$ cat config.mk
export PLATFORM = ihp-sg13g2
export DESIGN_NAME = pwm_servo_multi_flat
export DESIGN_NICKNAME = d
export VERILOG_FILES = /design/src/rtl/pwm_servo_multi_if.sv /design/src/rtl/pwm_servo_multi.sv /design/src/flat_wrapper.sv
export SDC_FILE = /design/constraint.sdc
export NUM_CORES = 1
export LEC_CHECK = 0
export BUFFER_PORTS_ARGS = -buffer_cell sg13g2_buf_2
export CORE_MARGIN = 25
export CORE_UTILIZATION = 47
export CTS_BUF_LIST = sg13g2_buf_16
export CTS_CLUSTER_DIAMETER = 30
export CTS_CLUSTER_SIZE = 4
export DETAILED_ROUTE_END_ITERATION = 10
export PLACE_DENSITY_LB_ADDON = 0.3
export SYNTH_ARGS = -nofsm -noshare
export SYNTH_HDL_FRONTEND = slang
export SYNTH_SLANG_ARGS = --single-unit
$ cat constraint.sdc
create_clock -name m_clock -period 3.92 [get_ports m_clock]
set_input_delay 0.588 -clock m_clock [delete_from_list [all_inputs] [get_ports m_clock]]
set_output_delay 0.588 -clock m_clock [all_outputs]
set_load 0.02 [all_outputs]
$ cat src/rtl/pwm_servo_multi_if.sv
`default_nettype none
// ============================================================================
// Module   : pwm_servo_multi_if
// Purpose  : Control/status bundle for the multi-channel servo pulse
//            generator: enable, per-channel mode and trim push inputs in,
//            pulse outputs, frame strobe, ramp flags and trim readback out.
// Revision : 1.0 - initial release
// ============================================================================
interface pwm_servo_multi_if #(
  parameter int CH = 2,
  parameter int TW = 16
);
  logic              enable;
  logic [2*CH-1:0]   mode;
  logic [CH-1:0]     trim_up;
  logic [CH-1:0]     trim_dn;
  logic [CH-1:0]     trim_clr;
  logic [CH-1:0]     pwm_out;
  logic              frame_start;
  logic [CH-1:0]     ramping;
  logic [CH*TW-1:0]  trim_val;

  // Controller side: drives the requests, observes the outputs.
  modport master (
    output enable, mode, trim_up, trim_dn, trim_clr,
    input  pwm_out, frame_start, ramping, trim_val
  );

  // Pulse generator side.
  modport slave (
    input  enable, mode, trim_up, trim_dn, trim_clr,
    output pwm_out, frame_start, ramping, trim_val
  );
endinterface
`default_nettype wire

$ cat src/rtl/pwm_servo_multi.sv
`default_nettype none
// ============================================================================
// Module   : pwm_servo_multi
// Purpose  : CH-channel servo/ESC pulse generator sharing one frame counter.
//            Each channel picks stop/forward/reverse, carries a saturating
//            signed trim, and slews its pulse width by at most RAMP_STEP per
//            frame. Widths only change on the frame boundary, so every
//            emitted pulse is a complete, glitch-free pulse.
// Revision : 1.0 - initial release
// ============================================================================
module pwm_servo_multi #(
  parameter int CH        = 2,
  parameter int CW        = 20,
  parameter int TW        = 16,
  parameter int PERIOD    = 500000,
  parameter int NEUTRAL   = 75260,
  parameter int SPAN      = 5000,
  parameter int TRIM_STEP = 100,
  parameter int TRIM_MAX  = 20000,
  parameter int RAMP_STEP = 250
) (
  input  wire logic        m_clock,
  input  wire logic        p_reset,
  pwm_servo_multi_if.slave bus
);

  // --------------------------------------------------------------------------
  // Elaboration-time sanity checks on the parameter set
  // --------------------------------------------------------------------------
  if ((PERIOD < 2) || ((PERIOD - 1) >= (1 << CW))) begin : g_bad_period
    $error("pwm_servo_multi: PERIOD-1 must fit in CW bits");
  end
  if ((NEUTRAL - SPAN - TRIM_MAX) < 1) begin : g_bad_low
    $error("pwm_servo_multi: NEUTRAL-SPAN-TRIM_MAX must be >= 1");
  end
  if ((NEUTRAL + SPAN + TRIM_MAX) > (PERIOD - 1)) begin : g_bad_high
    $error("pwm_servo_multi: NEUTRAL+SPAN+TRIM_MAX must be <= PERIOD-1");
  end
  if ((CW + 2) <= TW) begin : g_bad_tw
    $error("pwm_servo_multi: TW must be narrower than CW+2");
  end

  // --------------------------------------------------------------------------
  // Constants in the widths they are used at
  // --------------------------------------------------------------------------
  localparam logic [CW-1:0]        LAST      = CW'(PERIOD - 1);
  localparam logic [CW-1:0]        NEUTRAL_W = CW'(NEUTRAL);
  localparam logic [CW-1:0]        RAMP_W    = CW'(RAMP_STEP);
  localparam logic signed [CW+1:0] NEUTRAL_S = (CW+2)'(NEUTRAL);
  localparam logic signed [CW+1:0] SPAN_S    = (CW+2)'(SPAN);
  localparam logic signed [CW+1:0] RAMP_S    = (CW+2)'(RAMP_STEP);
  localparam logic signed [TW:0]   TSTEP_S   = (TW+1)'(TRIM_STEP);
  localparam logic signed [TW:0]   TMAX_S    = (TW+1)'(TRIM_MAX);
  localparam logic signed [TW:0]   TMIN_S    = -TMAX_S;

  // --------------------------------------------------------------------------
  // Shared frame timing
  // --------------------------------------------------------------------------
  logic [CW-1:0]    count;
  logic             en_q;
  logic             frame_start;
  logic             bnd;
  logic [CH-1:0]    pwm_vec;
  logic [CH-1:0]    ramp_vec;
  logic [CH*TW-1:0] trim_vec;

  // Last cycle of the frame: the only instant channel state may change.
  assign bnd = (count == LAST);

  // Frame counter, frame-sampled enable and the frame strobe. The strobe is
  // registered from count==0 so it lines up with the registered pulses.
  always_ff @(posedge m_clock or negedge p_reset) begin
    if (!p_reset) begin
      count       <= '0;
      en_q        <= 1'b0;
      frame_start <= 1'b0;
    end else begin
      count       <= bnd ? '0 : count + CW'(1);
      frame_start <= (count == '0);
      if (bnd) begin
        en_q <= bus.enable;
      end
    end
  end

  // --------------------------------------------------------------------------
  // Per-channel trim, target, slew and pulse generation
  // --------------------------------------------------------------------------
  for (genvar i = 0; i < CH; i++) begin : g_ch
    logic [1:0]             ch_mode;
    logic signed [TW-1:0]   trim;
    logic signed [TW-1:0]   trim_next;
    logic signed [TW:0]     trim_up_v;
    logic signed [TW:0]     trim_dn_v;
    logic [CW-1:0]          width;
    logic [CW-1:0]          width_ramp;
    logic signed [CW+1:0]   offset;
    logic signed [CW+1:0]   target;
    logic signed [CW+1:0]   width_s;
    logic signed [CW+1:0]   diff;
    logic                   pwm;

    assign ch_mode = bus.mode[2*i +: 2];

    // Target width, slew-limited candidate width and next trim value.
    always_comb begin
      offset     = '0;
      target     = '0;
      width_s    = '0;
      diff       = '0;
      width_ramp = width;
      trim_up_v  = '0;
      trim_dn_v  = '0;
      trim_next  = trim;

      case (ch_mode)
        2'b01:   offset = SPAN_S;
        2'b10:   offset = -SPAN_S;
        default: offset = '0;
      endcase

      // Operands are sized so NEUTRAL +/- SPAN +/- TRIM_MAX cannot overflow.
      target  = NEUTRAL_S + offset + {{(CW+2-TW){trim[TW-1]}}, trim};
      width_s = $signed({2'b00, width});
      diff    = target - width_s;

      if (diff > RAMP_S) begin
        width_ramp = width + RAMP_W;
      end else if (diff < -RAMP_S) begin
        width_ramp = width - RAMP_W;
      end else begin
        width_ramp = target[CW-1:0];
      end

      // One extra bit of headroom lets the saturation compare see overflow.
      trim_up_v = {trim[TW-1], trim} + TSTEP_S;
      trim_dn_v = {trim[TW-1], trim} - TSTEP_S;

      if (bus.trim_clr[i]) begin
        trim_next = '0;
      end else if (bus.trim_up[i] && bus.trim_dn[i]) begin
        trim_next = trim;
      end else if (bus.trim_up[i]) begin
        trim_next = (trim_up_v > TMAX_S) ? TMAX_S[TW-1:0] : trim_up_v[TW-1:0];
      end else if (bus.trim_dn[i]) begin
        trim_next = (trim_dn_v < TMIN_S) ? TMIN_S[TW-1:0] : trim_dn_v[TW-1:0];
      end
    end

    // Channel state updates on the boundary; the pulse is compared every
    // cycle. A disabled channel jumps straight to target so re-enabling
    // starts from the commanded width without a ramp.
    always_ff @(posedge m_clock or negedge p_reset) begin
      if (!p_reset) begin
        trim  <= '0;
        width <= NEUTRAL_W;
        pwm   <= 1'b0;
      end else begin
        pwm <= en_q & (count < width);
        if (bnd) begin
          trim  <= trim_next;
          width <= en_q ? width_ramp : target[CW-1:0];
        end
      end
    end

    assign pwm_vec[i]            = pwm;
    assign ramp_vec[i]           = (width_s != target);
    assign trim_vec[i*TW +: TW]  = trim;
  end

  assign bus.pwm_out     = pwm_vec;
  assign bus.frame_start = frame_start;
  assign bus.ramping     = ramp_vec;
  assign bus.trim_val    = trim_vec;

endmodule
`default_nettype wire

$ cat src/flat_wrapper.sv
// flat-port wrapper written by rule: the top's interface ports become plain ports
module pwm_servo_multi_flat 
#(
  parameter int CH        = 2,
  parameter int CW        = 20,
  parameter int TW        = 16,
  parameter int PERIOD    = 500000,
  parameter int NEUTRAL   = 75260,
  parameter int SPAN      = 5000,
  parameter int TRIM_STEP = 100,
  parameter int TRIM_MAX  = 20000,
  parameter int RAMP_STEP = 250
)
  (m_clock, p_reset, bus_enable, bus_mode, bus_trim_up, bus_trim_dn, bus_trim_clr, bus_pwm_out, bus_frame_start, bus_ramping, bus_trim_val);
  pwm_servo_multi_if #(.CH(CH), .TW(TW)) bus_i ();
  input  wire logic m_clock;
  input  wire logic p_reset;
  input wire logic [$bits(bus_i.enable)-1:0] bus_enable;
  input wire logic [$bits(bus_i.mode)-1:0] bus_mode;
  input wire logic [$bits(bus_i.trim_up)-1:0] bus_trim_up;
  input wire logic [$bits(bus_i.trim_dn)-1:0] bus_trim_dn;
  input wire logic [$bits(bus_i.trim_clr)-1:0] bus_trim_clr;
  output wire logic [$bits(bus_i.pwm_out)-1:0] bus_pwm_out;
  output wire logic [$bits(bus_i.frame_start)-1:0] bus_frame_start;
  output wire logic [$bits(bus_i.ramping)-1:0] bus_ramping;
  output wire logic [$bits(bus_i.trim_val)-1:0] bus_trim_val;
  assign bus_i.enable = bus_enable;
  assign bus_i.mode = bus_mode;
  assign bus_i.trim_up = bus_trim_up;
  assign bus_i.trim_dn = bus_trim_dn;
  assign bus_i.trim_clr = bus_trim_clr;
  assign bus_pwm_out = bus_i.pwm_out;
  assign bus_frame_start = bus_i.frame_start;
  assign bus_ramping = bus_i.ramping;
  assign bus_trim_val = bus_i.trim_val;
  pwm_servo_multi #(.CH(CH), .CW(CW), .TW(TW), .PERIOD(PERIOD), .NEUTRAL(NEUTRAL), .SPAN(SPAN), .TRIM_STEP(TRIM_STEP), .TRIM_MAX(TRIM_MAX), .RAMP_STEP(RAMP_STEP)) u_core (.m_clock(m_clock), .p_reset(p_reset), .bus(bus_i));
endmodule
==> flow_summary_export.csv, run 1 <==
group,metric,value,unit
run_status,status,"finished with violations",
run_status,violations,"max-fanout violations",
route,num_vias,14200,
cells_and_area,fillerInstances,3053,
hold_path,holdPathStages,1,
clocking,cts.sinks,90,
clocking,cts.htree.levels,4,
cells_and_area,final-seq-area,0.00441,sq mm
placed_design,place.port_buffers,45,
sta,finalCritPeriodShare,95.5,%
cells_and_area,fin_cells,2032,
sta,finalHoldViolations,0,
route,dr.pass1.iters,5,
floorplan,io_pins,50,
sta,worst_slew_pin_slew,0.503,ns
critical_path,cp_data_arrival_time,3.83,ns
synthesis,yosysUniqueCellTypes,41,
floorplan,die-area,0.0741,sq mm
placed_design,pre_cts_slack,-0.108,ns
grt,grt_pass1_wl,84.4,mm
floorplan,die_y,272,microns
route,routedWlPerCell,26.3,microns
floorplan,taps,0,
job,max-cap-violations,0,
synthesis,netlist_instances,2011,
route,viasPerCell,6.99,
critical_path,crit_chain,"buf_2 -> nor2b_2 -> o21ai_1 -> a221oi_1 -> buf_1 -> xnor2_1 -> a22oi_1 -> a22oi_1 -> a221oi_1 -> a21oi_1 -> a221oi_1 -> o21ai_1 -> buf_1 -> a21o_2 -> a221oi_1 -> or3_1 -> o21ai_1 -> a21oi_2 -> nand2_2 -> o21ai_1 -> a221oi_1",
grt,antenna_found_initial,0,
cells_and_area,multiInputGateArea,0.0156,sq mm
sta,drv_fanout,1,
critical_path,reg2reg_from,"u_core.g_ch[1].trim[2]$_DFFE_PN0P_",
route,drt-metal2-wl,26.8,mm
grt,grt-ovfl-total,0,
floorplan,die_w,272,microns
sta,setup_viol,0,
critical_path,r2r-end,"u_core.g_ch[1].width[7]$_DFFE_PN1P_",
route,drc_errors,0,
route,metal3_wirelength,23.4,mm
placed_design,detailed_place_hpwl,42.6,mm
sta,clock-skew-final,0.00621,ns
synthesis,yosysWarningCount,1,
sta,report.final.slew_viol_count,0,
sta,fin_tns_setup,0,ns
critical_path,path_class,"primary input to flop",
critical_path,cp_top_family,"compound AO/OA/AOI/OAI gates",
pwr,power_leakage,1.65,uW
pwr,power.density_cell_area,119,mW/mm^2
cells_and_area,most-common-layout-cells,"buf_1, o21ai_1, nor2_1",
critical_path,path_buf_inv,3,
critical_path,r2r_cells,21,
clocking,tritoncts,"built",
sta,fin_crit,3.74,ns
cells_and_area,layout-drive-gt1-share,6.05,%
cells_and_area,antenna_cells,0,
critical_path,cp_data_required_time,4.01,ns
clocking,cts_root_buf,"buf_16",
cells_and_area,post-route-util,48.4,%
hold_path,min_to,"u_core.count[0]$_DFF_PN0_",
grt,grt_pass1_vias,13200,
hold_path,hold_class,"flop to flop",
pwr,ir_drop,5.11,mV
critical_path,startpoint,"bus_mode[3]",
hold_path,min_from,"u_core.count[0]$_DFF_PN0_",
critical_path,rrSetupSlack,0.29,ns
synthesis,synth_flop_cell,"dfrbpq_1",
route,drt_iter0_markers,1209,
synthesis,ys_seq_area_share,19.0,%
route,metal4_length,3.12,mm
cells_and_area,layout_commonest_cell,"buf_1",
cells_and_area,area_growth,1.22,%
synthesis,syn_area,0.0232,sq mm
grt,grt_max_degree,17,
placed_design,globalplace.congestion,0.488,
route,wl,53.4,mm
placed_design,placed_cells,1984,
critical_path,cp_slowest_cell,"a221oi_1",
sta,fin_ws,0.175,ns
sta,max_freq,267,MHz
clocking,cts_max_path_buffers,2,
route,ant_nets,0,
synthesis,ys_seq_elements,90,
floorplan,core,0.0485,sq mm
critical_path,crit_top_cell,"a221oi_1",
clocking,clk_latency,0.22,ns
critical_path,cp-end-kind,"flop",
critical_path,start_kind,"primary input",
critical_path,critPathMaxFanout,7,
pwr,finalPower,2790,uW
synthesis,syn_avg_cell_area,11.5,sq um
floorplan,rows,58,
sta,slew-limit-headroom,79.9,%
grt,gr-usage-all-layers,9.36,%
floorplan,initial_core_util,47.8,%
critical_path,cpPeakStageDelay,0.26,ns
clocking,cts_made_buffers,17,
cells_and_area,finish.net_count,2041,
clocking,cts.clk_slew.worst_paths,0.03,ns
==> timing repair <==
| item | 4_1_cts | 5_1_grt |
|---|---|---|
| hold buffers | 0 | 0 |
| gates resized for setup | 0 | 7 |
| setup buffers | 0 | 25 |
| endpoints found under the setup margin | 0 | 36 |
==> flip-flops by register name, indices dropped and copies added (netlist names) <==
signal / flops
u_core.g_ch.pwm: 2
u_core.en_q: 1
u_core.bus.frame_start: 1
u_core.g_ch.width: 38
u_core.count: 20
u_core.g_ch.trim: 28
==> metrics by stage <==
step | cell area [sq um] | hold slack (ns)
floorplan | 23200 | 0.275
global placement | 22500 | 0.298
detailed placement | 22500 | 0.297
CTS | 23300 | 0.304
global route | 23500 | 0.330
finish | 23500 | 0.306
==> worst max path at each step <==
stage                     slack (ns)  cells past startpoint                              endpoint
final                           0.18                     21   u_core.g_ch[1].width[7]$_DFFE_PN1P_
after global routing           -0.03                     22   u_core.g_ch[0].width[5]$_DFFE_PN1P_
after CTS                       0.11                     19   u_core.g_ch[0].width[6]$_DFFE_PN1P_
after detailed placement       -0.11                     19   u_core.g_ch[0].width[6]$_DFFE_PN1P_
after global placement       -0.0005                     19   u_core.g_ch[0].width[2]$_DFFE_PN1P_
after floorplan                 0.37                     28  u_core.g_ch[0].width[10]$_DFFE_PN1P_
==> cell usage after synthesis (18+ instances only) <==
cell type,instances,area (sq um)
xnor2_1,93,1350
and3_1,18,229
xor2_1,25,363
a21oi_1,134,1220
inv_1,92,501
or3_1,25,318
and2_1,43,390
nand3b_1,19,241
nor2b_1,33,299
o21ai_1,217,1970
buf_8,21,495
mux2_1,31,562
nand3_1,89,807
buf_4,21,305
nand4_1,38,414
dfrbpq_1,90,4410
a22oi_1,73,792
a221oi_1,69,1000
buf_1,182,1320
a21o_1,43,546
nor2_1,182,1320
nand2_1,165,1200
nor4_1,24,261
nand2b_1,59,535
nor3_1,72,653
or2_1,29,263
buf_2,58,526
==> routing by layer <==
layer,share of wire [%],GRT usage (%)
Metal2,50,23.6
Metal3,44,14.6
Metal4,5.8,0.176
Metal5,0.17,0
==> where the power goes <==
group | internal [uW] | switching [uW] | total, uW
combinational | 236 | 358 | 595
clock | 630 | 325 | 957
sequential | 1220 | 13.9 | 1240
==> layout make-up <==
cell class	instances	area share, %
Timing Repair Buffer	278	9.08
Clock inverter	6	0.139
Clock buffer	17	3.28
Multi-Input combinational cell	1540	66.3
Sequential cell	90	18.8
Tie cell	4	0.124
Inverter	97	2.29
==> worst reg2reg max path, stage delays in order (launching register included) <==
cell and delay (ns):
dfrbpq_1 0.21, buf_1 0.14, nor2_1 0.14, o21ai_1 0.09
a221oi_1 0.22, buf_1 0.21, xnor2_1 0.09, a22oi_1 0.10
a22oi_1 0.15, a221oi_1 0.21, a21oi_1 0.11, a221oi_1 0.26
o21ai_1 0.15, buf_1 0.15, a21o_2 0.18, a221oi_1 0.21
or3_1 0.16, o21ai_1 0.11, a21oi_2 0.20, nand2_2 0.14
o21ai_1 0.15, a221oi_1 0.10
==> logic make-up (layout without fill, tap and decap cells) <==
logic type             after synthesis  after routing  synth area share [%]
multiplexers                        31             31                  2.43
flip-flops                          90             90                  19.0
AND/OR/NAND/NOR                    844            844                  32.7
buffers and inverters              380            398                  13.9
XOR/XNOR                           118            118                  7.39
other                                1              4                0.0313
AO/OA/AOI/OAI                      547            547                  24.5
No activity file was read; power rests on OpenSTA's default activity.
==> run 2: changes to the inputs <==
Settings changed: ABC_AREA set to 1.
==> run 2 against run 1 <==
The flow still finishes with violations (max-fanout violations). Area after synthesis shrank 22%. Flip-flop and latch count is the same. Clock skew grew 0.0048 ns. Highest routed layer unchanged. Critical path depth grew 14. Clock power shrank 0.8%. Critical path type unchanged. Synthesized cell count shrank 19%.
==> flow_summary_export.csv, run 2 <==
group,metric,value,unit
cells_and_area,reg_top3,"u_core.g_ch.width x38, u_core.g_ch.trim x28, u_core.count x20",
floorplan,io_pins,50,
floorplan,initial_core_util,48.1,%
sta,drv_fanout,1,
critical_path,start_kind,"primary input",
job,max-cap-violations,0,
critical_path,cpPeakStageDelay,0.18,ns
sta,fin_tns_setup,0,ns
floorplan,die_y,246,microns
sta,finalHoldViolations,0,
floorplan,die_w,246,microns
cells_and_area,layout_commonest_cell,"nand2_1",
sta,worst_slew_pin_slew,0.534,ns
grt,metal3_usage,14.2,%
cells_and_area,largest_register_ff_count,38,
critical_path,path_class,"primary input to flop",
run_status,violations,"max-fanout violations",
route,drt-metal2-wl,19.3,mm
synthesis,yosys.area.top_type,"dfrbpq_1",
clocking,holdBufCountCts,0,
route,routedWlPerCell,22.8,microns
sta,max_freq,280,MHz
route,drc_errors,0,
synthesis,ys_seq_elements,90,
grt,use_metal4,0,%
critical_path,cp-end-kind,"flop",
grt,grt_pass1_wl,61.7,mm
synthesis,synth_most_common_cell,"nand2_1",
placed_design,placed_cells,1655,
synthesis,synth_comb_area_leader,"simple AND/OR/NAND/NOR gates",
cells_and_area,area_growth,4.48,%
cells_and_area,antenna_cells,0,
critical_path,cp_slowest_cell,"buf_2",
synthesis,yosysUniqueCellTypes,33,
floorplan,taps,0,
synthesis,synth_commonest_cells,"nand2_1, nor2_1, inv_1",
sta,fin_crit,3.57,ns
grt,grt-ovfl-total,0,
clocking,cts.sinks,90,
pwr,power.density_cell_area,132,mW/mm^2
route,viasPerCell,6.16,
route,wl,38.3,mm
placed_design,globalplace.congestion,0.480,
route,drt_iter0_markers,576,
cells_and_area,finish.net_count,1691,
cells_and_area,top_register,"u_core.g_ch.width",
clocking,cts_root_buf,"buf_16",
run_status,status,"finished with violations",
synthesis,synth-compound-area-share,12.4,%
cells_and_area,layout-drive-gt1-share,9.45,%
hold_path,min_from,"u_core.count[1]$_DFF_PN0_",
grt,gr-usage-all-layers,8.31,%
cells_and_area,most-common-layout-cells,"nand2_1, inv_1, nor2_1",
floorplan,die-area,0.0606,sq mm
critical_path,cp_data_required_time,4.01,ns
synthesis,yosys-mux-area-fraction,0,%
synthesis,synth_flop_cell,"dfrbpq_1",
cells_and_area,post-route-util,50.2,%
clocking,cts_made_buffers,17,
pwr,power_leakage,1.23,uW
grt,grt_pass1_vias,10200,
sta,finalCritPeriodShare,91.0,%
route,metal3_wirelength,17.8,mm
clocking,clk_latency,0.22,ns
hold_path,hold_class,"flop to flop",
placed_design,place.port_buffers,45,
pwr,ir_drop,4.82,mV
synthesis,syn_avg_cell_area,11.1,sq um
clocking,cts.htree.levels,4,
critical_path,startpoint,"bus_mode[0]",
synthesis,synth_xor_area_share,12.6,%
sta,report.final.slew_viol_count,0,
route,ant_nets,0,
sta,setup_viol,0,
critical_path,crit_top_cell,"nand2_2",
route,dr.pass1.iters,4,
cells_and_area,fin_cells,1682,
synthesis,netlist_instances,1626,
grt,use_metal2,19.6,%
critical_path,cp_data_arrival_time,3.66,ns
synthesis,yosysWarningCount,1,
grt,grt_max_degree,17,
route,num_vias,10400,
grt,grt_busiest_layer,"Metal2",
critical_path,reg2reg_from,"u_core.g_ch[0].trim[2]$_DFFE_PN0P_",
clocking,cts_max_path_buffers,2,
clocking,tritoncts,"built",
sta,rsz0062_at_grt,"no",
route,metal4_length,1.26,mm
synthesis,ys_seq_area_share,24.4,%
synthesis,synth_area_leaders,"dfrbpq_1, nand2_1, xnor2_1, nor2_1, inv_1",
synthesis,synthSimpleGateAreaFrac,38.8,%
floorplan,core,0.0377,sq mm
grt,antenna_found_initial,0,
floorplan,rows,51,
clocking,cts.clk_slew.worst_paths,0.02,ns
placed_design,detailed_place_hpwl,31.2,mm
synthesis,syn_area,0.0181,sq mm
synthesis,synth_top_area_share,24.4,%
sta,clock-skew-final,0.0110,ns
sta,slew-limit-headroom,78.7,%
critical_path,critPathMaxFanout,8,
==> run 2: logic make-up (layout without fill, tap and decap cells) <==
group / count (synthesis) / in the layout
buf+inv: 293 / 346
other cells: 1 / 4
flops: 90 / 90
compound gates: 231 / 231
xor+xnor: 157 / 157
simple gates: 854 / 854
==> run 2: stage by stage <==
| step | instance area, sq um | hold slack (ns) | total power [uW] | worst slack (ns) |
|---|---|---|---|---|
| global placement | 18100 | 0.286 | 1550 | 0.102 |
| finish | 18900 | 0.298 | 2500 | 0.353 |
| detailed placement | 18100 | 0.285 | 1550 | 0.0593 |
| global route | 18900 | 0.313 | 2580 | 0.00329 |
| floorplan | 18100 | 0.269 | 1480 | 0.702 |
| CTS | 18900 | 0.298 | 2500 | 0.279 |
==> run 2: critical path: cells and delay by family <==
family | cells | cell delay, ns
buffers and inverters | 3 | 0.29
XOR/XNOR | 2 | 0.28
AND/OR/NAND/NOR | 27 | 2.10
AO/OA/AOI/OAI | 3 | 0.42
==> run 2: path summary, 6_finish.rpt <==
check                      slack (ns)  depth (start not counted)                                   to
max in group asynchronous        2.49                          4  u_core.g_ch[0].trim[14]$_DFFE_PN0P_
min in group asynchronous        0.62                          1   u_core.g_ch[1].trim[4]$_DFFE_PN0P_
min reg2reg                      0.30                          1            u_core.count[1]$_DFF_PN0_
max reg2reg                      0.56                         33  u_core.g_ch[0].width[2]$_DFFE_PN1P_
min                              0.30                          1            u_core.count[1]$_DFF_PN0_
max                              0.35                         35  u_core.g_ch[0].width[2]$_DFFE_PN1P_
==> run 2: layer usage <==
metal / part of all wire (%) / up-vias
Metal5: 0.050 / -
Metal4: 3.3 / 3
Metal3: 46 / 261
Metal2: 50 / 4736
Metal1: - / 5355
==> run 2: final cells by class <==
type                       instances  area [sq um]
clock buffer                      17           771
inverter                         204          1140
tie                                4          29.0
multi-input combinational       1242         11600
fill                            2386         18800
timing repair buffer             119           963
clock inverter                     6          32.7
sequential                        90          4410
==> run 2: report_power, final <==
| part | internal, uW | switching, uW |
|---|---|---|
| combinational | 123 | 226 |
| clock | 630 | 318 |
| sequential | 1200 | 5.79 |
==> run 2: repair_timing <==
| action | 4_1_cts | 5_1_grt |
|---|---|---|
| setup buffers | 0 | 4 |
| hold endpoints to repair | 0 | 0 |
| gates resized for setup | 0 | 3 |
| endpoints found under the setup margin | 0 | 17 |
